The PDK used here is IHP SG13G2 with a modified .lib file: the timing, capacitance and power values were changed, while the .lef, .gds and wire RC files are unchanged. All results below are for the modified .lib, and differ from what the original PDK gives.

--- src/rtl/sht40_pkg.sv ---
// Shared constants and types for the SHT40 read-frame decoder.
package sht40_pkg;

  localparam int unsigned BYTE_W      = 8;
  localparam int unsigned WORD_W      = 16;
  localparam int unsigned IDX_W       = 3;
  localparam int unsigned TMO_W       = 16;
  localparam int unsigned FRAME_BYTES = 6;

  localparam logic [BYTE_W-1:0] CRC_POLY = 8'h31;
  localparam logic [BYTE_W-1:0] CRC_INIT = 8'hFF;

  // Byte positions that carry a CRC rather than data
  localparam logic [IDX_W-1:0] IDX_CRC_T = IDX_W'(2);
  localparam logic [IDX_W-1:0] IDX_CRC_H = IDX_W'(FRAME_BYTES - 1);

  typedef enum logic [1:0] {
    ST_IDLE    = 2'd0,
    ST_COLLECT = 2'd1,
    ST_CHECK   = 2'd2
  } state_t;

endpackage

--- src/rtl/sht40_crc8.sv ---
// One full-byte step of CRC-8 (poly 0x31, MSB first, no reflection).
module sht40_crc8
  import sht40_pkg::*;
(
  input  logic [BYTE_W-1:0] crc_in,
  input  logic [BYTE_W-1:0] data_in,
  output logic [BYTE_W-1:0] crc_out
);

  logic [BYTE_W-1:0] w_crc;

  always_comb begin
    w_crc = crc_in ^ data_in;
    for (int i = 0; i < 8; i++) begin
      w_crc = w_crc[7] ? ({w_crc[6:0], 1'b0} ^ CRC_POLY) : {w_crc[6:0], 1'b0};
    end
    crc_out = w_crc;
  end

endmodule

--- src/rtl/sht40_frame_decoder.sv ---
// Collects a 6-byte SHT40 measurement frame, checks both CRCs and publishes
// the CRC-good temperature/humidity words.
module sht40_frame_decoder
  import sht40_pkg::*;
#(
  parameter logic [TMO_W-1:0] TIMEOUT_CYCLES = 16'd50000
) (
  input  logic              clk,
  input  logic              rst_n,
  input  logic              Frame_Start,
  input  logic [BYTE_W-1:0] Rx_Byte,
  input  logic              Rx_Byte_Valid,
  output logic [WORD_W-1:0] Temp_Raw,
  output logic [WORD_W-1:0] Hum_Raw,
  output logic              Meas_Valid,
  output logic              Crc_Err_T,
  output logic              Crc_Err_H,
  output logic              Frame_Err,
  output logic              Busy
);

  state_t              r_state,      w_state_nxt;
  logic [IDX_W-1:0]    r_idx,        w_idx_nxt;
  logic [BYTE_W-1:0]   r_crc,        w_crc_nxt;
  logic [TMO_W-1:0]    r_tmo,        w_tmo_nxt;
  logic [WORD_W-1:0]   r_temp_buf,   w_temp_buf_nxt;
  logic [WORD_W-1:0]   r_hum_buf,    w_hum_buf_nxt;
  logic                r_pend_t,     w_pend_t_nxt;
  logic [WORD_W-1:0]   r_temp_raw,   w_temp_raw_nxt;
  logic [WORD_W-1:0]   r_hum_raw,    w_hum_raw_nxt;
  logic                r_meas_valid, w_meas_valid_nxt;
  logic                r_err_t,      w_err_t_nxt;
  logic                r_err_h,      w_err_h_nxt;
  logic                r_frame_err,  w_frame_err_nxt;
  logic                r_busy,       w_busy_nxt;
  logic [BYTE_W-1:0]   w_crc_step;
  logic [TMO_W-1:0]    w_tmo_inc;

  sht40_crc8 u_crc (
    .crc_in  (r_crc),
    .data_in (Rx_Byte),
    .crc_out (w_crc_step)
  );

  assign w_tmo_inc = (r_tmo == '1) ? r_tmo : r_tmo + TMO_W'(1);

  // State register and all registered outputs
  always_ff @(posedge clk or negedge rst_n) begin
    if (!rst_n) begin
      r_state      <= ST_IDLE;
      r_idx        <= '0;
      r_crc        <= CRC_INIT;
      r_tmo        <= '0;
      r_temp_buf   <= '0;
      r_hum_buf    <= '0;
      r_pend_t     <= 1'b0;
      r_temp_raw   <= '0;
      r_hum_raw    <= '0;
      r_meas_valid <= 1'b0;
      r_err_t      <= 1'b0;
      r_err_h      <= 1'b0;
      r_frame_err  <= 1'b0;
      r_busy       <= 1'b0;
    end else begin
      r_state      <= w_state_nxt;
      r_idx        <= w_idx_nxt;
      r_crc        <= w_crc_nxt;
      r_tmo        <= w_tmo_nxt;
      r_temp_buf   <= w_temp_buf_nxt;
      r_hum_buf    <= w_hum_buf_nxt;
      r_pend_t     <= w_pend_t_nxt;
      r_temp_raw   <= w_temp_raw_nxt;
      r_hum_raw    <= w_hum_raw_nxt;
      r_meas_valid <= w_meas_valid_nxt;
      r_err_t      <= w_err_t_nxt;
      r_err_h      <= w_err_h_nxt;
      r_frame_err  <= w_frame_err_nxt;
      r_busy       <= w_busy_nxt;
    end
  end

  // Next-state and datapath; Frame_Start always wins over a same-cycle byte
  always_comb begin
    w_state_nxt      = r_state;
    w_idx_nxt        = r_idx;
    w_crc_nxt        = r_crc;
    w_tmo_nxt        = r_tmo;
    w_temp_buf_nxt   = r_temp_buf;
    w_hum_buf_nxt    = r_hum_buf;
    w_pend_t_nxt     = r_pend_t;
    w_temp_raw_nxt   = r_temp_raw;
    w_hum_raw_nxt    = r_hum_raw;
    w_meas_valid_nxt = 1'b0;
    w_err_t_nxt      = r_err_t;
    w_err_h_nxt      = r_err_h;
    w_frame_err_nxt  = 1'b0;

    if (Frame_Start) begin
      w_state_nxt     = ST_COLLECT;
      w_idx_nxt       = '0;
      w_crc_nxt       = CRC_INIT;
      w_tmo_nxt       = '0;
      w_pend_t_nxt    = 1'b0;
      w_err_t_nxt     = 1'b0;
      w_err_h_nxt     = 1'b0;
      w_frame_err_nxt = (r_state == ST_COLLECT);
    end else begin
      case (r_state)
        ST_COLLECT: begin
          if (Rx_Byte_Valid) begin
            w_tmo_nxt = '0;
            w_idx_nxt = r_idx + IDX_W'(1);
            if (r_idx == IDX_CRC_T) begin
              w_pend_t_nxt = (Rx_Byte != r_crc);
              w_crc_nxt    = CRC_INIT;
            end else if (r_idx == IDX_CRC_H) begin
              w_state_nxt      = ST_CHECK;
              w_idx_nxt        = '0;
              w_crc_nxt        = CRC_INIT;
              w_meas_valid_nxt = 1'b1;
              w_err_t_nxt      = r_pend_t;
              w_err_h_nxt      = (Rx_Byte != r_crc);
              if (!r_pend_t)        w_temp_raw_nxt = r_temp_buf;
              if (Rx_Byte == r_crc) w_hum_raw_nxt  = r_hum_buf;
            end else begin
              w_crc_nxt = w_crc_step;
              if (r_idx < IDX_CRC_T) w_temp_buf_nxt = {r_temp_buf[7:0], Rx_Byte};
              else                   w_hum_buf_nxt  = {r_hum_buf[7:0], Rx_Byte};
            end
          end else if (r_tmo >= TIMEOUT_CYCLES) begin
            w_state_nxt     = ST_IDLE;
            w_frame_err_nxt = 1'b1;
          end else begin
            w_tmo_nxt = w_tmo_inc;
          end
        end
        ST_CHECK: w_state_nxt = ST_IDLE;
        default:  w_state_nxt = ST_IDLE;
      endcase
    end

    w_busy_nxt = (w_state_nxt != ST_IDLE);
  end

  assign Temp_Raw   = r_temp_raw;
  assign Hum_Raw    = r_hum_raw;
  assign Meas_Valid = r_meas_valid;
  assign Crc_Err_T  = r_err_t;
  assign Crc_Err_H  = r_err_h;
  assign Frame_Err  = r_frame_err;
  assign Busy       = r_busy;

endmodule

--- config.mk ---
export PLATFORM = ihp-sg13g2
export DESIGN_NAME = sht40_frame_decoder
export DESIGN_NICKNAME = d
export VERILOG_FILES = /design/src/rtl/sht40_pkg.sv /design/src/rtl/sht40_crc8.sv /design/src/rtl/sht40_frame_decoder.sv
export SDC_FILE = /design/constraint.sdc
export NUM_CORES = 1
export LEC_CHECK = 0
export BUFFER_PORTS_ARGS = -buffer_cell sg13g2_buf_4
export CORE_UTILIZATION = 50
export DETAILED_ROUTE_END_ITERATION = 6
export GPL_TIMING_DRIVEN = 1
export HOLD_SLACK_MARGIN = 0.05
export LIB_FILES = /design/modified/sg13g2_stdcell_typ_1p20V_25C.lib
export PLACE_DENSITY = 0.76
export SLEW_MARGIN = 20
export SYNTH_ARGS = -nofsm -noshare
export SYNTH_HDL_FRONTEND = slang
export SYNTH_HIERARCHICAL = 1
export SYNTH_SLANG_ARGS = --single-unit
--- constraint.sdc ---
create_clock -name clk -period 2.5 [get_ports clk]
set_input_delay 0.375 -clock clk [delete_from_list [all_inputs] [get_ports clk]]
set_output_delay 0.375 -clock clk [all_outputs]
set_load 0.005 [all_outputs]
--- ihp-sg13g2_excerpts/config.mk ---
# Excerpt of ihp-sg13g2/config.mk
# A value set with ?= is a default, which the design's own settings replace.
export DONT_USE_CELLS += \
sg13g2_lgcp_1 \
sg13g2_sighold \
sg13g2_slgcp_1 \
sg13g2_dfrbp_2
export MIN_ROUTING_LAYER    ?= Metal2
export MAX_ROUTING_LAYER    ?= Metal5
--- ihp-sg13g2_excerpts/tech.lef ---
# Excerpt of ihp-sg13g2/lef/sg13g2_tech.lef
LAYER Metal1
  TYPE ROUTING ;
  DIRECTION HORIZONTAL ;
  PITCH 0.42 ;
  WIDTH 0.16 ;
END Metal1
LAYER Metal2
  TYPE ROUTING ;
  DIRECTION VERTICAL ;
  PITCH 0.48 ;
  WIDTH 0.20 ;
END Metal2
LAYER Metal3
  TYPE ROUTING ;
  DIRECTION HORIZONTAL ;
  PITCH 0.42 ;
  WIDTH 0.20 ;
END Metal3
LAYER Metal4
  TYPE ROUTING ;
  DIRECTION VERTICAL ;
  PITCH 0.48 ;
  WIDTH 0.20 ;
END Metal4
LAYER Metal5
  TYPE ROUTING ;
  DIRECTION HORIZONTAL ;
  PITCH 0.42 ;
  WIDTH 0.20 ;
END Metal5
# Excerpt of ihp-sg13g2/lef/sg13g2_stdcell.lef
SITE CoreSite
  CLASS CORE ;
  SIZE 0.48 BY 3.78 ;
END CoreSite
--- ihp-sg13g2_excerpts/setRC.tcl ---
# Excerpt of ihp-sg13g2/setRC.tcl
# Resistance in kohm and capacitance in pF, per um of wire. Final timing uses extracted values instead.
set_layer_rc -layer Metal2 -resistance 2.53519E-03 -capacitance 1.69121E-04
set_layer_rc -layer Metal3 -resistance 1.54329E-03 -capacitance 1.82832E-04
set_layer_rc -layer Metal4 -resistance 6.31424E-04 -capacitance 1.66454E-04
set_layer_rc -layer Metal5 -resistance 6.84051E-04 -capacitance 8.57431E-05
set_wire_rc -signal -resistance 2.07259E-03 -capacitance 1.73072E-04
set_wire_rc -clock -resistance 2.48603E-03 -capacitance 1.44812E-04
--- ihp-sg13g2_excerpts/modified/cells.lib ---
/* modified .lib: these are not the original PDK's values */
/* An excerpt, not the whole library; the values are the modified ones that the flow read. It holds,
   for a selection of cell families, the type with the most instances after synthesis of run 1. Some
   cells of the worst setup path after synthesis of run 1 are included. Delay tables are given for
   some arcs of that path, cut to the rows and columns near its slews and loads. Where several
   tables fit an arc's edges, the slowest sets its delay; tables that set no delay on this path are
   left out. The other tables are samples, cut to their first index points. Everything else is left
   out. */
/* /design/modified/sg13g2_stdcell_typ_1p20V_25C.lib (modified) */
library (sg13g2_stdcell_typ_1p20V_25C) {
  delay_model : table_lookup;
  capacitive_load_unit (1,pf);
  leakage_power_unit : "1pW";
  time_unit : "1ns";
  voltage_unit : "1V";
  input_threshold_pct_fall : 50;
  input_threshold_pct_rise : 50;
  nom_voltage : 1.2;
  output_threshold_pct_fall : 50;
  output_threshold_pct_rise : 50;
  slew_lower_threshold_pct_fall : 20;
  slew_lower_threshold_pct_rise : 20;
  slew_upper_threshold_pct_fall : 80;
  slew_upper_threshold_pct_rise : 80;
  power_lut_template (POWER_7x7ds1) {
    variable_1 : input_transition_time;
    variable_2 : total_output_net_capacitance;
  }
  lu_table_template (TIMING_DELAY_7x7ds1) {
    variable_1 : input_net_transition;
    variable_2 : total_output_net_capacitance;
  }
  power_lut_template (passive_POWER_7x1ds1) {
    variable_1 : input_transition_time;
  }
  cell (sg13g2_a21oi_1) {
    area : 9.072;
    cell_leakage_power : 116.767;
    pin (Y) {
      direction : "output";
      function : "!((A1*A2)+B1)";
      max_capacitance : 0.3;
      timing () {
        related_pin : "A1";
        timing_sense : negative_unate;
        timing_type : combinational;
        cell_rise (TIMING_DELAY_7x7ds1) {
          index_1 ("0.0186, 0.0966");
          index_2 ("0.001, 0.0234, 0.039");
          values ( \
            "0.0304916, 0.116157, 0.174678", \
            "0.0472211, 0.137255, 0.196052" \
          );
        }
      }
    }
    pin (A1) {
      direction : "input";
      capacitance : 0.00253169;
    }
    pin (A2) {
      direction : "input";
      capacitance : 0.00256157;
    }
    pin (B1) {
      direction : "input";
      capacitance : 0.00241776;
    }
  }
  cell (sg13g2_and2_1) {
    area : 9.072;
    cell_leakage_power : 77.0616;
    pin (X) {
      direction : "output";
      function : "(A*B)";
      max_capacitance : 0.3;
    }
    pin (A) {
      direction : "input";
      capacitance : 0.00185607;
    }
    pin (B) {
      direction : "input";
      capacitance : 0.00185137;
    }
  }
  cell (sg13g2_and3_2) {
    area : 12.7008;
    pin (X) {
      direction : "output";
      function : "(A*B*C)";
      max_capacitance : 0.6;
      timing () {
        related_pin : "B";
        timing_sense : positive_unate;
        timing_type : combinational;
        cell_rise (TIMING_DELAY_7x7ds1) {
          index_1 ("0.0186, 0.0966, 0.174");
          index_2 ("0.001, 0.0468");
          values ( \
            "0.136836, 0.23735", \
            "0.17355, 0.274512", \
            "0.202811, 0.305437" \
          );
        }
      }
    }
    pin (A) {
      direction : "input";
      capacitance : 0.00186476;
    }
    pin (B) {
      direction : "input";
      capacitance : 0.00184249;
    }
    pin (C) {
      direction : "input";
      capacitance : 0.00184532;
    }
  }
  cell (sg13g2_buf_1) {
    area : 7.2576;
    cell_leakage_power : 100.388;
    pin (X) {
      direction : "output";
      function : "A";
      max_capacitance : 0.3;
    }
    pin (A) {
      direction : "input";
      capacitance : 0.00226339;
    }
  }
  cell (sg13g2_buf_2) {
    area : 9.072;
    pin (X) {
      direction : "output";
      function : "A";
      max_capacitance : 0.6;
      timing () {
        related_pin : "A";
        timing_sense : positive_unate;
        timing_type : combinational;
        cell_rise (TIMING_DELAY_7x7ds1) {
          index_1 ("0.0186, 0.0966");
          index_2 ("0.001, 0.0468, 0.078, 0.1296");
          values ( \
            "0.0527042, 0.11863, 0.159769, 0.227403", \
            "0.0878979, 0.15484, 0.195934, 0.263521" \
          );
        }
      }
    }
    pin (A) {
      direction : "input";
      capacitance : 0.00261926;
    }
  }
  cell (sg13g2_dfrbpq_1) {
    area : 48.9888;
    cell_leakage_power : 280.784;
    pin (Q) {
      direction : "output";
      function : "IQ";
      max_capacitance : 0.3;
      timing () {
        related_pin : "CLK";
        timing_sense : non_unate;
        timing_type : rising_edge;
        cell_rise (TIMING_DELAY_7x7ds1) {
          index_1 ("0.0186, 0.0966, 0.174");
          index_2 ("0.001, 0.0234, 0.039");
          values ( \
            "0.140681, 0.1994, 0.238385", \
            "0.174495, 0.233732, 0.272821", \
            "0.197597, 0.256725, 0.295804" \
          );
        }
      }
    }
    pin (CLK) {
      direction : "input";
      capacitance : 0.00299125;
      internal_power () {
        rise_power (passive_POWER_7x1ds1) {
          index_1 ("0.0186, 0.0966, 0.174");
          values ( \
            "0.0109363, 0.0105539, 0.01058" \
          );
        }
      }
    }
    pin (D) {
      direction : "input";
      capacitance : 0.00153319;
    }
    pin (RESET_B) {
      direction : "input";
      capacitance : 0.00549359;
    }
    ff (IQ,IQN) {
      clear : "RESET_B'";
      clocked_on : "CLK";
      next_state : "D";
    }
  }
  cell (sg13g2_inv_1) {
    area : 5.4432;
    cell_leakage_power : 42.8422;
    pin (Y) {
      direction : "output";
      function : "!(A)";
      max_capacitance : 0.3;
      timing () {
        related_pin : "A";
        timing_sense : negative_unate;
        timing_type : combinational;
        cell_rise (TIMING_DELAY_7x7ds1) {
          index_1 ("0.0186, 0.0966, 0.174");
          index_2 ("0.001, 0.0234");
          values ( \
            "0.0137783, 0.0568809", \
            "0.0266884, 0.0853439", \
            "0.0331377, 0.10789" \
          );
        }
      }
    }
    pin (A) {
      direction : "input";
      capacitance : 0.00266673;
    }
  }
  cell (sg13g2_mux2_1) {
    area : 18.144;
    cell_leakage_power : 157.657;
    pin (X) {
      direction : "output";
      function : "(!S*A0)+(S*A1)";
      max_capacitance : 0.3;
      timing () {
        related_pin : "S";
        timing_sense : negative_unate;
        timing_type : combinational;
        when : "(A0 * !A1)";
        cell_fall (TIMING_DELAY_7x7ds1) {
          index_1 ("0.0186, 0.0966, 0.174");
          index_2 ("0.001, 0.0234, 0.039");
          values ( \
            "0.142765, 0.210825, 0.248035", \
            "0.177152, 0.245137, 0.282473", \
            "0.199064, 0.266928, 0.304418" \
          );
        }
      }
      internal_power () {
        related_pin : "S";
        rise_power (POWER_7x7ds1) {
          index_1 ("0.0186, 0.0966, 0.174");
          index_2 ("0.001, 0.0234");
          values ( \
            "0.00798756, 0.00832249", \
            "0.00790718, 0.00822512", \
            "0.00787972, 0.00813536" \
          );
        }
      }
    }
    pin (A0) {
      direction : "input";
      capacitance : 0.00264152;
    }
    pin (A1) {
      direction : "input";
      capacitance : 0.00274038;
    }
    pin (S) {
      direction : "input";
      capacitance : 0.00479779;
    }
  }
  cell (sg13g2_nand2_1) {
    area : 7.2576;
    cell_leakage_power : 78.8082;
    pin (Y) {
      direction : "output";
      function : "!(A*B)";
      max_capacitance : 0.3;
    }
    pin (A) {
      direction : "input";
      capacitance : 0.00279935;
    }
    pin (B) {
      direction : "input";
      capacitance : 0.00288878;
    }
  }
  cell (sg13g2_nand2_2) {
    area : 10.8864;
    pin (Y) {
      direction : "output";
      function : "!(A*B)";
      max_capacitance : 0.6;
      timing () {
        related_pin : "B";
        timing_sense : negative_unate;
        timing_type : combinational;
        cell_fall (TIMING_DELAY_7x7ds1) {
          index_1 ("0.0186, 0.0966, 0.174");
          index_2 ("0.001, 0.0468");
          values ( \
            "0.0419248, 0.166481", \
            "0.0716944, 0.212691", \
            "0.0884079, 0.252129" \
          );
        }
      }
    }
    pin (A) {
      direction : "input";
      capacitance : 0.00542387;
    }
    pin (B) {
      direction : "input";
      capacitance : 0.00554174;
    }
  }
  cell (sg13g2_nor2_1) {
    area : 7.2576;
    cell_leakage_power : 46.4372;
    pin (Y) {
      direction : "output";
      function : "!(A+B)";
      max_capacitance : 0.3;
      timing () {
        related_pin : "B";
        timing_sense : negative_unate;
        timing_type : combinational;
        cell_rise (TIMING_DELAY_7x7ds1) {
          index_1 ("0.0186, 0.0966");
          index_2 ("0.001, 0.0234, 0.039");
          values ( \
            "0.0233928, 0.110803, 0.170265", \
            "0.0384901, 0.134104, 0.193631" \
          );
        }
      }
    }
    pin (A) {
      direction : "input";
      capacitance : 0.00240214;
    }
    pin (B) {
      direction : "input";
      capacitance : 0.00230606;
    }
  }
  cell (sg13g2_o21ai_1) {
    area : 9.072;
    cell_leakage_power : 94.98;
    pin (Y) {
      direction : "output";
      function : "!((A1+A2)*B1)";
      max_capacitance : 0.3;
      timing () {
        related_pin : "A1";
        timing_sense : negative_unate;
        timing_type : combinational;
        cell_rise (TIMING_DELAY_7x7ds1) {
          index_1 ("0.0186, 0.0966");
          index_2 ("0.001, 0.0234");
          values ( \
            "0.0655047, 0.219154", \
            "0.0934413, 0.250911" \
          );
        }
      }
    }
    pin (A1) {
      direction : "input";
      capacitance : 0.00323669;
    }
    pin (A2) {
      direction : "input";
      capacitance : 0.00320698;
    }
    pin (B1) {
      direction : "input";
      capacitance : 0.00308124;
    }
  }
  cell (sg13g2_or3_1) {
    area : 12.7008;
    cell_leakage_power : 106.073;
    pin (X) {
      direction : "output";
      function : "(A+B+C)";
      max_capacitance : 0.3;
      timing () {
        related_pin : "A";
        timing_sense : positive_unate;
        timing_type : combinational;
        cell_rise (TIMING_DELAY_7x7ds1) {
          index_1 ("0.0186, 0.0966, 0.174");
          index_2 ("0.001, 0.0234, 0.039");
          values ( \
            "0.0723032, 0.148061, 0.197016", \
            "0.118095, 0.194294, 0.243205", \
            "0.149228, 0.22665, 0.275518" \
          );
        }
      }
    }
    pin (A) {
      direction : "input";
      capacitance : 0.00217915;
    }
    pin (B) {
      direction : "input";
      capacitance : 0.00212321;
    }
    pin (C) {
      direction : "input";
      capacitance : 0.00201859;
    }
  }
  cell (sg13g2_xnor2_1) {
    area : 14.5152;
    cell_leakage_power : 190.872;
    pin (Y) {
      direction : "output";
      function : "!(A^B)";
      max_capacitance : 0.3;
      timing () {
        related_pin : "A";
        timing_sense : non_unate;
        timing_type : combinational;
        cell_rise (TIMING_DELAY_7x7ds1) {
          index_1 ("0.0186, 0.0966, 0.174");
          index_2 ("0.001, 0.0234, 0.039");
          values ( \
            "0.0549401, 0.188279, 0.27911", \
            "0.0827572, 0.220769, 0.311968", \
            "0.100038, 0.248831, 0.340817" \
          );
        }
      }
      internal_power () {
        related_pin : "B";
        rise_power (POWER_7x7ds1) {
          index_1 ("0.0186, 0.0966");
          index_2 ("0.001, 0.0234");
          values ( \
            "0.0113752, 0.0113279", \
            "0.010893, 0.0111184" \
          );
        }
      }
    }
    pin (A) {
      direction : "input";
      capacitance : 0.00573423;
    }
    pin (B) {
      direction : "input";
      capacitance : 0.00519008;
    }
  }
}
The following results are with the modified .lib, not the original.
# == Cells and area after synthesis of run 1, for the excerpt's cell types ==
# synth_cell_usage
cell,count,total_area_um2
dfrbpq_1,98,4800.9
mux2_1,71,1288.2
inv_1,22,119.8
xnor2_1,20,290.3
nand2_1,19,137.9
a21oi_1,14,127.0
and2_1,14,127.0
o21ai_1,12,108.9
nor2_1,10,72.6
buf_1,6,43.5
buf_2,4,36.3
nand2_2,3,32.7
or3_1,2,25.4
and3_2,1,12.7
other types (14),66,758.4
total,362,7981.5

# == Cell delays on the worst setup path before layout of run 1 ==
# No wires, ideal clock.
# synth_path_start
path_kind,input to register
port_arrival_ns,0.3750
# synth_arcs
cell,arc,edges,in_slew_ns,load_cap_pF,cell_delay_ns,t_out_ns
inv_1,A -> Y,fall -> rise,0.0000,0.0205,0.0450,0.4200
and3_2,B -> X,rise -> rise,0.0582,0.0168,0.1902,0.6102
nand2_2,B -> Y,rise -> fall,0.0683,0.0070,0.0784,0.6886
nor2_1,B -> Y,fall -> rise,0.0534,0.0027,0.0369,0.7255
buf_2,A -> X,rise -> rise,0.0315,0.0317,0.1028,0.8284
buf_2,A -> X,rise -> rise,0.0705,0.0484,0.1448,0.9732
mux2_1,S -> X,rise -> fall,0.1012,0.0015,0.1801,1.1533
# synth_path_end
t_arrival_ns,1.1533
t_required_ns,2.3900
path_slack_ns,1.2368

The following results are with the modified .lib, not the original.
==> impl_metrics.xml, run 1 <==
<?xml version="1.0" encoding="UTF-8"?>
<metrics>
  <group name="run_status">
    <metric name="outcome" unit="">finished, violations left</metric>
    <metric name="violations" unit="">fanout limit</metric>
  </group>
  <group name="clock_network">
    <metric name="cts_root_buffer" unit="">buf_4</metric>
    <metric name="cts_post_setup_buffers_inserted" unit="">0</metric>
    <metric name="htree_num_levels" unit="">4</metric>
    <metric name="numClockSinks" unit="">98</metric>
    <metric name="numCtsBuffers" unit="">17</metric>
    <metric name="tritoncts_clock_tree" unit="">built</metric>
    <metric name="clkTransAtPathRegs" unit="ps">30</metric>
    <metric name="cts_repair_resize_count" unit="">0</metric>
    <metric name="cts-root-to-sink-buffers" unit="">2</metric>
    <metric name="cts.hold.buffers_added" unit="">0</metric>
    <metric name="insertion_delay" unit="ps">310</metric>
  </group>
  <group name="synth">
    <metric name="netlist_instances" unit="">362</metric>
    <metric name="post_synth_main_area_contributors" unit="">dfrbpq_1 (60%), mux2_1 (16%), xnor2_1 (3.6%)</metric>
    <metric name="yosys.cell_count.top_type" unit="">dfrbpq_1</metric>
    <metric name="synthFlopType" unit="">dfrbpq_1</metric>
    <metric name="synth.avg_cell_area" unit="sq um">22.05</metric>
    <metric name="synth_largest_type_area_fraction" unit="%">60.15</metric>
    <metric name="syn_area" unit="sq um">7982</metric>
    <metric name="synth.distinct_cells" unit="">28</metric>
    <metric name="synth_area_leader_cell" unit="">dfrbpq_1</metric>
    <metric name="synth_sequential_area_ratio" unit="%">60.15</metric>
    <metric name="synth_fp_nets" unit="">374</metric>
    <metric name="postSynthRegisterBits" unit="">98</metric>
    <metric name="yosys_warnings" unit="">4</metric>
    <metric name="post_synth_most_frequent_cells" unit="">dfrbpq_1 (98), mux2_1 (71), inv_1 (22)</metric>
  </group>
  <group name="global_route">
    <metric name="grt_overflow_total" unit="">0</metric>
    <metric name="number_of_global_route_vias_before_repair" unit="">3025</metric>
    <metric name="grt_pass1_wl" unit="mm">20.32</metric>
    <metric name="grt_max_degree" unit="">17</metric>
    <metric name="antenna_found_initial" unit="">0</metric>
    <metric name="grt_util_all_layers" unit="%">6.811</metric>
  </group>
  <group name="critical_path">
    <metric name="crit_path_dat" unit="ps">1610</metric>
    <metric name="worstPathRequired" unit="ps">2700</metric>
    <metric name="timing_worst_setup_path_type" unit="">reg2reg</metric>
    <metric name="crit_path_frequent_cell" unit="">and4_1</metric>
    <metric name="cp_max_fo" unit="">6</metric>
    <metric name="critical_path.startpoint_type" unit="">flop</metric>
    <metric name="slowest_stage" unit="">and4_1</metric>
    <metric name="timing.critical_path.to_type" unit="">flop</metric>
    <metric name="worst_path_largest_cell_delay" unit="ps">280</metric>
    <metric name="crit_path_cell_trace" unit="">and4_1 &gt; and4_1 &gt; buf_1 &gt; nand4_1 &gt; or3_1 &gt; a21oi_1</metric>
  </group>
  <group name="finish">
    <metric name="synthToLayoutAreaGrowth" unit="%">15.87</metric>
    <metric name="drive_above_1_share" unit="%">15.22</metric>
    <metric name="layout.core_utilization" unit="%">58.95</metric>
    <metric name="design_area" unit="sq um">9248</metric>
    <metric name="total_inserted_antenna_cells" unit="">0</metric>
    <metric name="final-instance-count-excl-fill" unit="">460</metric>
    <metric name="fillers" unit="">767</metric>
    <metric name="finalNetCount" unit="">460</metric>
  </group>
  <group name="power">
    <metric name="reported_leakage_power" unit="nW">493.2</metric>
    <metric name="post-layout-total-power" unit="mW">3.895</metric>
    <metric name="p_per_area" unit="nW/um^2">421.2</metric>
    <metric name="max-vdd-ir-drop" unit="V">0.006598</metric>
  </group>
  <group name="sta">
    <metric name="hold_slack" unit="ps">246.0</metric>
    <metric name="max-slew-margin-rel" unit="%">88.54</metric>
    <metric name="postLayoutSetupSlackWorst" unit="ps">1097</metric>
    <metric name="setup_viol" unit="">0</metric>
    <metric name="fin_setup_tns" unit="ps">0</metric>
    <metric name="tightestPinTransition" unit="ps">287.3</metric>
    <metric name="fmax" unit="MHz">712.9</metric>
    <metric name="hold_viol_final" unit="">0</metric>
    <metric name="rsz0062_at_grt" unit="">false</metric>
    <metric name="fin_skew" unit="ps">4.000</metric>
    <metric name="period_minus_slack" unit="ps">1403</metric>
    <metric name="drv_fanout" unit="">1</metric>
    <metric name="post-route-period-util" unit="%">56.11</metric>
    <metric name="report.final.slew_viol_count" unit="">0</metric>
  </group>
  <group name="detailed_routing">
    <metric name="detailroute.via_count" unit="">2845</metric>
    <metric name="detailedRoute.firstPassIterationCount" unit="">4</metric>
    <metric name="route.antenna.remaining_nets" unit="">0</metric>
    <metric name="detailroute.wirelength.metal4" unit="um">411</metric>
    <metric name="metal2_wire_length" unit="mm">6.677</metric>
    <metric name="metal3RoutedLength" unit="mm">5.303</metric>
    <metric name="drc" unit="">0</metric>
    <metric name="routed_wl" unit="mm">12.40</metric>
    <metric name="viasPerCell" unit="">6.185</metric>
    <metric name="route.detailed.wl_per_inst" unit="um">26.95</metric>
    <metric name="drt_iter0_markers" unit="">178</metric>
  </group>
  <group name="die">
    <metric name="die_area" unit="sq um">26030</metric>
    <metric name="tapcell.inserted" unit="">0</metric>
    <metric name="start_util" unit="%">50.88</metric>
    <metric name="floorplan.core_area" unit="sq um">15690</metric>
    <metric name="rows" unit="">33</metric>
    <metric name="dieHeight" unit="um">161.3</metric>
    <metric name="chipWidth" unit="um">161.3</metric>
    <metric name="floorplan.io_pins" unit="">49</metric>
  </group>
  <group name="worst_hold_path">
    <metric name="worst_hold_path_type" unit="">in2async</metric>
  </group>
  <group name="placed_design">
    <metric name="placed_cell_area" unit="sq um">8780</metric>
    <metric name="post-place-cells" unit="">429</metric>
    <metric name="port_buffers" unit="">48</metric>
    <metric name="hpwl" unit="mm">9.323</metric>
    <metric name="finalWeightedCongestion" unit="">0.4736</metric>
    <metric name="dp_worst_setup_slack" unit="ps">921.7</metric>
  </group>
  <group name="run">
    <metric name="max_cap_viol_count" unit="">0</metric>
  </group>
</metrics>
-- registers in the layout, indices dropped and copies added (netlist names) --
name / count
r_idx: 3
r_state: 1
Crc_Err_T: 1
Meas_Valid: 1
Temp_Raw: 16
r_tmo: 16
Crc_Err_H: 1
r_crc: 8
Frame_Err: 1
r_pend_t: 1
Busy: 1
r_temp_buf: 16
r_hum_buf: 16
Hum_Raw: 16
-- cell usage in the layout, fill, tap and decap left out, drive strengths merged, types with 3 or more instances in the layout --
cell / instances
dfrbpq: 98
buf: 97
mux2: 71
inv: 36
nand2: 22
xnor2: 20
nand3: 15
and2: 14
a21oi: 14
o21ai: 12
nor2: 10
a21o: 10
xor2: 10
nor4: 5
nor3: 5
nand2b: 4
nor2b: 4
nand4: 4
and4: 3
-- per-layer routing --
layer / vias to the layer above / GRT usage (%) / part of all wire, %
Metal2: 1267 / 17.57 / 54
Metal4: 2 / 0.1224 / 3.3
Metal5: - / 0 / 0.024
Metal1: 1514 / - / -
Metal3: 62 / 10.40 / 43
-- cells by family (layout without fill, tap and decap cells) --
family	after synthesis	count (layout)	share of synthesized area (%)
compound gates	37	37	4.728
xor+xnor	30	30	5.456
buf+inv	35	133	3.160
flops	98	98	60.15
mux	71	71	16.14
simple gates	91	91	10.37
-- area by class of cell --
class                      count  area (sq um)  area share, %
clock inverter                14         76.20         0.8240
timing repair buffer          80         930.8          10.06
clock buffer                  17         391.9          4.238
sequential                    98          4801          51.91
multi-input combinational    229          2928          31.67
inverter                      22         119.8          1.295
-- path summary, 6_finish.rpt --
kind / cells after the start / start / slack [ps] / to
setup / recovery: 6 / r_tmo[0] / 1100 / r_tmo[14]
setup reg to reg: 6 / r_tmo[0] / 1100 / r_tmo[14]
hold reg to reg: 2 / r_tmo[15] / 250 / r_tmo[15]
min in group clk: 2 / r_tmo[15] / 250 / r_tmo[15]
max in group asynchronous: 4 / rst_n / 1550 / r_hum_buf[12]
hold / removal: 1 / rst_n / 250 / r_idx[1]
-- power breakdown --
group          switching [mW]  internal (mW)
clock                   0.409          0.654
combinational           0.184          0.263
sequential             0.0739           2.31
total                   0.667           3.23
-- critical path: cells and delay by family (launching register included) --
kind	cells	cell delay [ps]
compound gates	1	50
buf+inv	1	160
flops	1	210
simple gates	4	890
Power figures use the tool's default switching activity.
==> run 2: changes to the inputs <==
- clock period: 2.5 -> 1.36 ns (I/O delays scaled with it)
The following results are with the modified .lib, not the original.
==> run 2 against run 1 <==
The flow still finishes with violations (fanout limit). Combinational power increased by 86%. Clock-buffer cell count unchanged. Routed wire length fell by 2.9%. Worst hold slack worse by 150 ps. Via count rose by 0.56%. Design area rose by 1.1%. Die area stayed put. Global-route usage is 0.32 points lower. Utilization up 0.65 points. Clock skew is 0.73 ps higher. Clock power up 84%.
==> impl_metrics.xml, run 2 (synthesis gave the netlist of run 1 again) <==
<?xml version="1.0" encoding="UTF-8"?>
<metrics>
  <group name="run_status">
    <metric name="outcome" unit="">finished, violations left</metric>
    <metric name="violations" unit="">fanout limit</metric>
  </group>
  <group name="sta">
    <metric name="post-route-period-util" unit="%">92.00</metric>
    <metric name="drv_fanout" unit="">1</metric>
    <metric name="hold_viol_final" unit="">0</metric>
    <metric name="fin_setup_tns" unit="ps">0</metric>
    <metric name="fmax" unit="MHz">799.2</metric>
    <metric name="fin_skew" unit="ps">4.725</metric>
    <metric name="max-slew-margin-rel" unit="%">90.80</metric>
    <metric name="report.final.slew_viol_count" unit="">0</metric>
    <metric name="tightestPinTransition" unit="ps">230.8</metric>
    <metric name="rsz0062_at_grt" unit="">false</metric>
    <metric name="period_minus_slack" unit="ps">1251</metric>
    <metric name="postLayoutSetupSlackWorst" unit="ps">108.8</metric>
    <metric name="setup_viol" unit="">0</metric>
  </group>
  <group name="global_route">
    <metric name="grt_util_all_layers" unit="%">6.495</metric>
    <metric name="number_of_global_route_vias_before_repair" unit="">2993</metric>
    <metric name="grt_pass1_wl" unit="mm">19.33</metric>
    <metric name="grt_overflow_total" unit="">0</metric>
    <metric name="antenna_found_initial" unit="">0</metric>
    <metric name="grt_max_degree" unit="">17</metric>
  </group>
  <group name="detailed_routing">
    <metric name="route.detailed.wl_per_inst" unit="um">25.50</metric>
    <metric name="viasPerCell" unit="">6.061</metric>
    <metric name="detailedRoute.firstPassIterationCount" unit="">4</metric>
    <metric name="routed_wl" unit="mm">12.04</metric>
    <metric name="route.antenna.remaining_nets" unit="">0</metric>
    <metric name="drt_iter0_markers" unit="">118</metric>
    <metric name="detailroute.via_count" unit="">2861</metric>
    <metric name="drc" unit="">0</metric>
  </group>
  <group name="die">
    <metric name="dieHeight" unit="um">161.3</metric>
    <metric name="tapcell.inserted" unit="">0</metric>
    <metric name="floorplan.io_pins" unit="">49</metric>
    <metric name="floorplan.core_area" unit="sq um">15690</metric>
    <metric name="start_util" unit="%">50.88</metric>
    <metric name="rows" unit="">33</metric>
    <metric name="chipWidth" unit="um">161.3</metric>
    <metric name="die_area" unit="sq um">26030</metric>
  </group>
  <group name="critical_path">
    <metric name="crit-reg2reg-capture" unit="">r_tmo[14]</metric>
    <metric name="timing.critical_path.to_type" unit="">flop</metric>
    <metric name="worstPathRequired" unit="ps">1560</metric>
    <metric name="critical_path.startpoint_type" unit="">flop</metric>
    <metric name="worst_r2r_startpoint" unit="">r_tmo[0]</metric>
    <metric name="reg2reg_setup_slack" unit="ps">110</metric>
    <metric name="cp_max_fo" unit="">8</metric>
    <metric name="ff2ff_path_depth" unit="">5</metric>
    <metric name="timing_worst_setup_path_type" unit="">reg2reg</metric>
    <metric name="crit_path_dat" unit="ps">1450</metric>
  </group>
  <group name="finish">
    <metric name="layout.core_utilization" unit="%">59.60</metric>
    <metric name="top_library_cells_by_usage_in_the_layout_fill_and_taps_aside" unit="">dfrbpq_1 (98), mux2_1 (71), buf_4 (49)</metric>
    <metric name="final-seq-area" unit="sq um">4801</metric>
    <metric name="multi_input_comb_area" unit="sq um">2930</metric>
    <metric name="layout.cells.most_common" unit="">dfrbpq_1</metric>
    <metric name="fillers" unit="">793</metric>
    <metric name="drive_above_1_share" unit="%">16.53</metric>
    <metric name="finalNetCount" unit="">472</metric>
    <metric name="total_inserted_antenna_cells" unit="">0</metric>
    <metric name="synthToLayoutAreaGrowth" unit="%">17.14</metric>
  </group>
  <group name="clock_network">
    <metric name="htree_num_levels" unit="">4</metric>
    <metric name="insertion_delay" unit="ps">310</metric>
    <metric name="numCtsBuffers" unit="">17</metric>
    <metric name="cts_root_buffer" unit="">buf_4</metric>
    <metric name="cts.hold.buffers_added" unit="">0</metric>
    <metric name="cts-root-to-sink-buffers" unit="">2</metric>
    <metric name="tritoncts_clock_tree" unit="">built</metric>
    <metric name="clkTransAtPathRegs" unit="ps">40</metric>
    <metric name="numClockSinks" unit="">98</metric>
  </group>
  <group name="power">
    <metric name="cellInternalPower" unit="mW">5.944</metric>
    <metric name="reported_leakage_power" unit="nW">482.3</metric>
    <metric name="pwr-share-seq" unit="%">61.2</metric>
    <metric name="p_sw_share" unit="%">16.96</metric>
    <metric name="max-vdd-ir-drop" unit="V">0.008913</metric>
    <metric name="p_per_area" unit="nW/um^2">765.7</metric>
    <metric name="power.share.combinational" unit="%">11.6</metric>
    <metric name="clockPowerShare" unit="%">27.2</metric>
    <metric name="switchingPower" unit="mW">1.214</metric>
  </group>
  <group name="worst_hold_path">
    <metric name="hold-path-endpoint" unit="">r_hum_buf[0]</metric>
    <metric name="startpoint_of_the_worst_hold_path" unit="">Rx_Byte[0]</metric>
    <metric name="worst_hold_path.num_cells" unit="">2</metric>
    <metric name="worst_hold_path_type" unit="">in2reg</metric>
  </group>
  <group name="placed_design">
    <metric name="hpwl" unit="mm">9.196</metric>
    <metric name="dp_worst_setup_slack" unit="ps">20.00</metric>
    <metric name="finalWeightedCongestion" unit="">0.4660</metric>
    <metric name="port_buffers" unit="">48</metric>
  </group>
  <group name="run">
    <metric name="max_cap_viol_count" unit="">0</metric>
  </group>
</metrics>
## run 2: worst max path at each step
stage	start	endpoint	cells after the start
after floorplan	r_tmo[0]	r_tmo[14]	6
after global placement	Rx_Byte[1]	Hum_Raw[11]	7
after detailed placement	r_tmo[0]	r_tmo[14]	5
after CTS	r_tmo[0]	r_tmo[14]	5
after global routing	r_tmo[0]	r_tmo[14]	6
final	r_tmo[0]	r_tmo[14]	5
## run 2: cell type report
cell class              instances  area share, %
clock buffers                  17          4.192
clock inverters                14         0.8151
inverters                      22          1.281
multi-input cells             229          31.34
flip-flops and latches         98          51.35
repair buffers                 92          11.02
## run 2: power by group through the flow
stage          Sequential [mW]  Clock (mW)  Combinational [mW]
2_1_floorplan             4.38           0               0.632
3_3_place_gp              4.42           0               0.818
3_5_place_dp              4.43           0               0.823
4_1_cts                   4.39        1.98               0.830
5_1_grt                   4.41        2.09               0.899
6_report                  4.38        1.95               0.833
## run 2: timing repair
action | in CTS | in global routing
setup buffers | 0 | 1
resized for setup | 1 | 1
pin swaps | 0 | 2
endpoints found under the setup margin | 1 | 3
## run 2: layer usage
metal	vias to the layer above	track usage [%]	routed length (um)
Metal5	-	0	0
Metal4	0	0	246
Metal3	48	10.18	5182
Metal2	1278	16.54	6608
Metal1	1535	-	-
## run 2: worst max-delay path: stages, from the launching register on
cell and delay, ps:
dfrbpq_1 200, and4_1 230, and4_2 270, nand4_1 200, or3_1 190, a21oi_1 50
## run 2: metrics by stage
| stage | area [sq um] | instances | hold slack (ps) | power [mW] |
|---|---|---|---|---|
| floorplan | 7982 | 362 | 226.0 | 5.009 |
| global placement | 8871 | 440 | 242.6 | 5.238 |
| detailed placement | 8871 | 440 | 247.1 | 5.249 |
| CTS | 9341 | 471 | 80.07 | 7.194 |
| global route | 9350 | 472 | 66.07 | 7.400 |
| finish | 9350 | 472 | 98.60 | 7.159 |
==> run 3: changes to the inputs <==
- MAX_ROUTING_LAYER: default -> Metal4
- RECOVER_POWER: default -> 50
- SLEW_MARGIN: 20 -> 0
The following results are with the modified .lib, not the original.
==> run 3 against run 2 <==
The run still ends with fanout limit unresolved. Worst hold slack gained 0.98 ps. Clock-buffer cell count is the same. Largest cell class unchanged. Largest power group unchanged. Non-clock buffer count is the same. Sequential power is essentially flat. Clock power is essentially flat. Sequential cell count is the same.
==> impl_metrics.xml, run 3 (synthesis gave the netlist of run 1 again) <==
<?xml version="1.0" encoding="UTF-8"?>
<metrics>
  <group name="run_status">
    <metric name="outcome" unit="">finished, violations left</metric>
    <metric name="violations" unit="">fanout limit</metric>
  </group>
  <group name="finish">
    <metric name="total_inserted_antenna_cells" unit="">0</metric>
    <metric name="layout.cells.most_common" unit="">dfrbpq_1</metric>
    <metric name="design_area" unit="sq um">9337</metric>
    <metric name="synthToLayoutAreaGrowth" unit="%">16.98</metric>
    <metric name="drive_above_1_share" unit="%">12.29</metric>
    <metric name="top_library_cells_by_usage_in_the_layout_fill_and_taps_aside" unit="">dfrbpq_1 (98), mux2_1 (71), buf_1 (40)</metric>
    <metric name="finalNetCount" unit="">472</metric>
  </group>
  <group name="sta">
    <metric name="fin_skew" unit="ps">5.632</metric>
    <metric name="drv_fanout" unit="">1</metric>
    <metric name="period_minus_slack" unit="ps">1270</metric>
    <metric name="post-route-period-util" unit="%">93.36</metric>
    <metric name="setup_viol" unit="">0</metric>
    <metric name="rsz0062_at_grt" unit="">false</metric>
    <metric name="max-slew-margin-rel" unit="%">90.82</metric>
    <metric name="hold_viol_final" unit="">0</metric>
    <metric name="tightestPinTransition" unit="ps">230.1</metric>
    <metric name="fin_setup_tns" unit="ps">0</metric>
    <metric name="fmax" unit="MHz">787.6</metric>
    <metric name="report.final.slew_viol_count" unit="">0</metric>
  </group>
  <group name="die">
    <metric name="floorplan.io_pins" unit="">49</metric>
    <metric name="die_area" unit="sq um">26030</metric>
    <metric name="start_util" unit="%">50.88</metric>
    <metric name="tapcell.inserted" unit="">0</metric>
    <metric name="floorplan.core_area" unit="sq um">15690</metric>
    <metric name="dieHeight" unit="um">161.3</metric>
    <metric name="chipWidth" unit="um">161.3</metric>
    <metric name="rows" unit="">33</metric>
  </group>
  <group name="clock_network">
    <metric name="numClockSinks" unit="">98</metric>
    <metric name="cts_root_buffer" unit="">buf_4</metric>
    <metric name="cts.hold.buffers_added" unit="">0</metric>
    <metric name="htree_num_levels" unit="">4</metric>
    <metric name="insertion_delay" unit="ps">310</metric>
    <metric name="tritoncts_clock_tree" unit="">built</metric>
    <metric name="clkTransAtPathRegs" unit="ps">30</metric>
    <metric name="numCtsBuffers" unit="">17</metric>
    <metric name="cts-root-to-sink-buffers" unit="">2</metric>
  </group>
  <group name="global_route">
    <metric name="grt_util_all_layers" unit="%">9.001</metric>
    <metric name="antenna_found_initial" unit="">0</metric>
    <metric name="grt_pass1_wl" unit="mm">19.32</metric>
    <metric name="number_of_global_route_vias_before_repair" unit="">3016</metric>
    <metric name="grt_max_degree" unit="">17</metric>
    <metric name="grt_overflow_total" unit="">0</metric>
  </group>
  <group name="power">
    <metric name="post-layout-total-power" unit="mW">7.151</metric>
    <metric name="p_per_area" unit="nW/um^2">765.9</metric>
    <metric name="reported_leakage_power" unit="nW">480.4</metric>
    <metric name="max-vdd-ir-drop" unit="V">0.007558</metric>
  </group>
  <group name="detailed_routing">
    <metric name="detailroute.via_count" unit="">2877</metric>
    <metric name="routed_wl" unit="mm">12.03</metric>
    <metric name="viasPerCell" unit="">6.095</metric>
    <metric name="drt_iter0_markers" unit="">124</metric>
    <metric name="drc" unit="">0</metric>
    <metric name="detailedRoute.firstPassIterationCount" unit="">4</metric>
    <metric name="route.detailed.wl_per_inst" unit="um">25.49</metric>
    <metric name="route.antenna.remaining_nets" unit="">0</metric>
  </group>
  <group name="critical_path">
    <metric name="crit_path_dat" unit="ps">1470</metric>
    <metric name="timing.critical_path.to_type" unit="">flop</metric>
    <metric name="worstPathRequired" unit="ps">1560</metric>
    <metric name="ff2ff_path_depth" unit="">6</metric>
    <metric name="crit-reg2reg-capture" unit="">Hum_Raw[3]</metric>
    <metric name="critical_path.startpoint_type" unit="">flop</metric>
    <metric name="timing_worst_setup_path_type" unit="">reg2reg</metric>
    <metric name="worst_r2r_startpoint" unit="">Meas_Valid</metric>
    <metric name="cp_max_fo" unit="">8</metric>
    <metric name="reg2reg_setup_slack" unit="ps">90</metric>
  </group>
  <group name="run">
    <metric name="max_cap_viol_count" unit="">0</metric>
  </group>
  <group name="placed_design">
    <metric name="hpwl" unit="mm">9.196</metric>
    <metric name="port_buffers" unit="">48</metric>
    <metric name="finalWeightedCongestion" unit="">0.5730</metric>
    <metric name="placed_cell_area" unit="sq um">8871</metric>
  </group>
  <group name="worst_hold_path">
    <metric name="worst_hold_path.num_cells" unit="">2</metric>
    <metric name="hold-path-endpoint" unit="">r_hum_buf[0]</metric>
    <metric name="worst_hold_path_type" unit="">in2reg</metric>
    <metric name="startpoint_of_the_worst_hold_path" unit="">Rx_Byte[0]</metric>
  </group>
</metrics>
[run 3: changes by cell type in the layout (fill, tap and decap cells not counted), sizes merged]
cell         delta
buf            -15
dlygate4sd2    +15
[run 3: worst max-delay path by stage]
stage	start	endpoint	slack [ps]	depth (start not counted)
final	Meas_Valid	Hum_Raw[3]	90	6
after global routing	r_tmo[0]	r_tmo[14]	3	6
after CTS	r_tmo[0]	r_tmo[14]	40	5
after detailed placement	r_tmo[0]	r_tmo[14]	20	5
after global placement	Rx_Byte[1]	Hum_Raw[11]	80	7
after floorplan	r_tmo[0]	r_tmo[14]	230	6
[run 3: power breakdown]
part           total [mW]  internal (mW)  switching [mW]
registers            4.38           4.25           0.133
clock network        1.94           1.20           0.741
logic               0.827          0.489           0.337
total                7.15           5.94            1.21
[run 3: per-layer routing]
metal	wire length [um]	GRT usage [%]
Metal5	0	-
Metal2	6610	16.43
Metal3	5168	10.20
Metal4	252	0
[run 3: repair_timing]
action,4_1_cts,5_1_grt
setup endpoints to repair,1,3
setup buffers,0,1
gates cloned,0,0
pin swaps,0,2
resized for setup,1,1
hold endpoints to repair,0,0
[run 3: layout make-up]
type / instances / area, sq um
clock buffers: 17 / 391.9
clock inverters: 14 / 76.20
fillers: 795 / 6350
inverters: 22 / 119.8
multi-input cells: 229 / 2930
flip-flops and latches: 98 / 4801
repair buffers: 92 / 1018
[run 3: through the flow]
step | std cells | util [%] | setup slack, ps | hold WS [ps]
final | 472 | 59.52 | 90.35 | 99.57
after global routing | 472 | 59.52 | 2.916 | 67.87
after CTS | 471 | 59.54 | 38.67 | 80.07
after detailed placement | 440 | 56.55 | 20.00 | 247.1
after global placement | 440 | 56.55 | 81.94 | 242.6
after floorplan | 362 | - | 234.7 | 226.0
[run 3: critical path, stage by stage, from the launching register on]
cell      delay, ps
dfrbpq_1        180
nor2b_1          70
and3_1          220
nand2_2         110
or2_1           240
buf_2           170
mux2_1          170
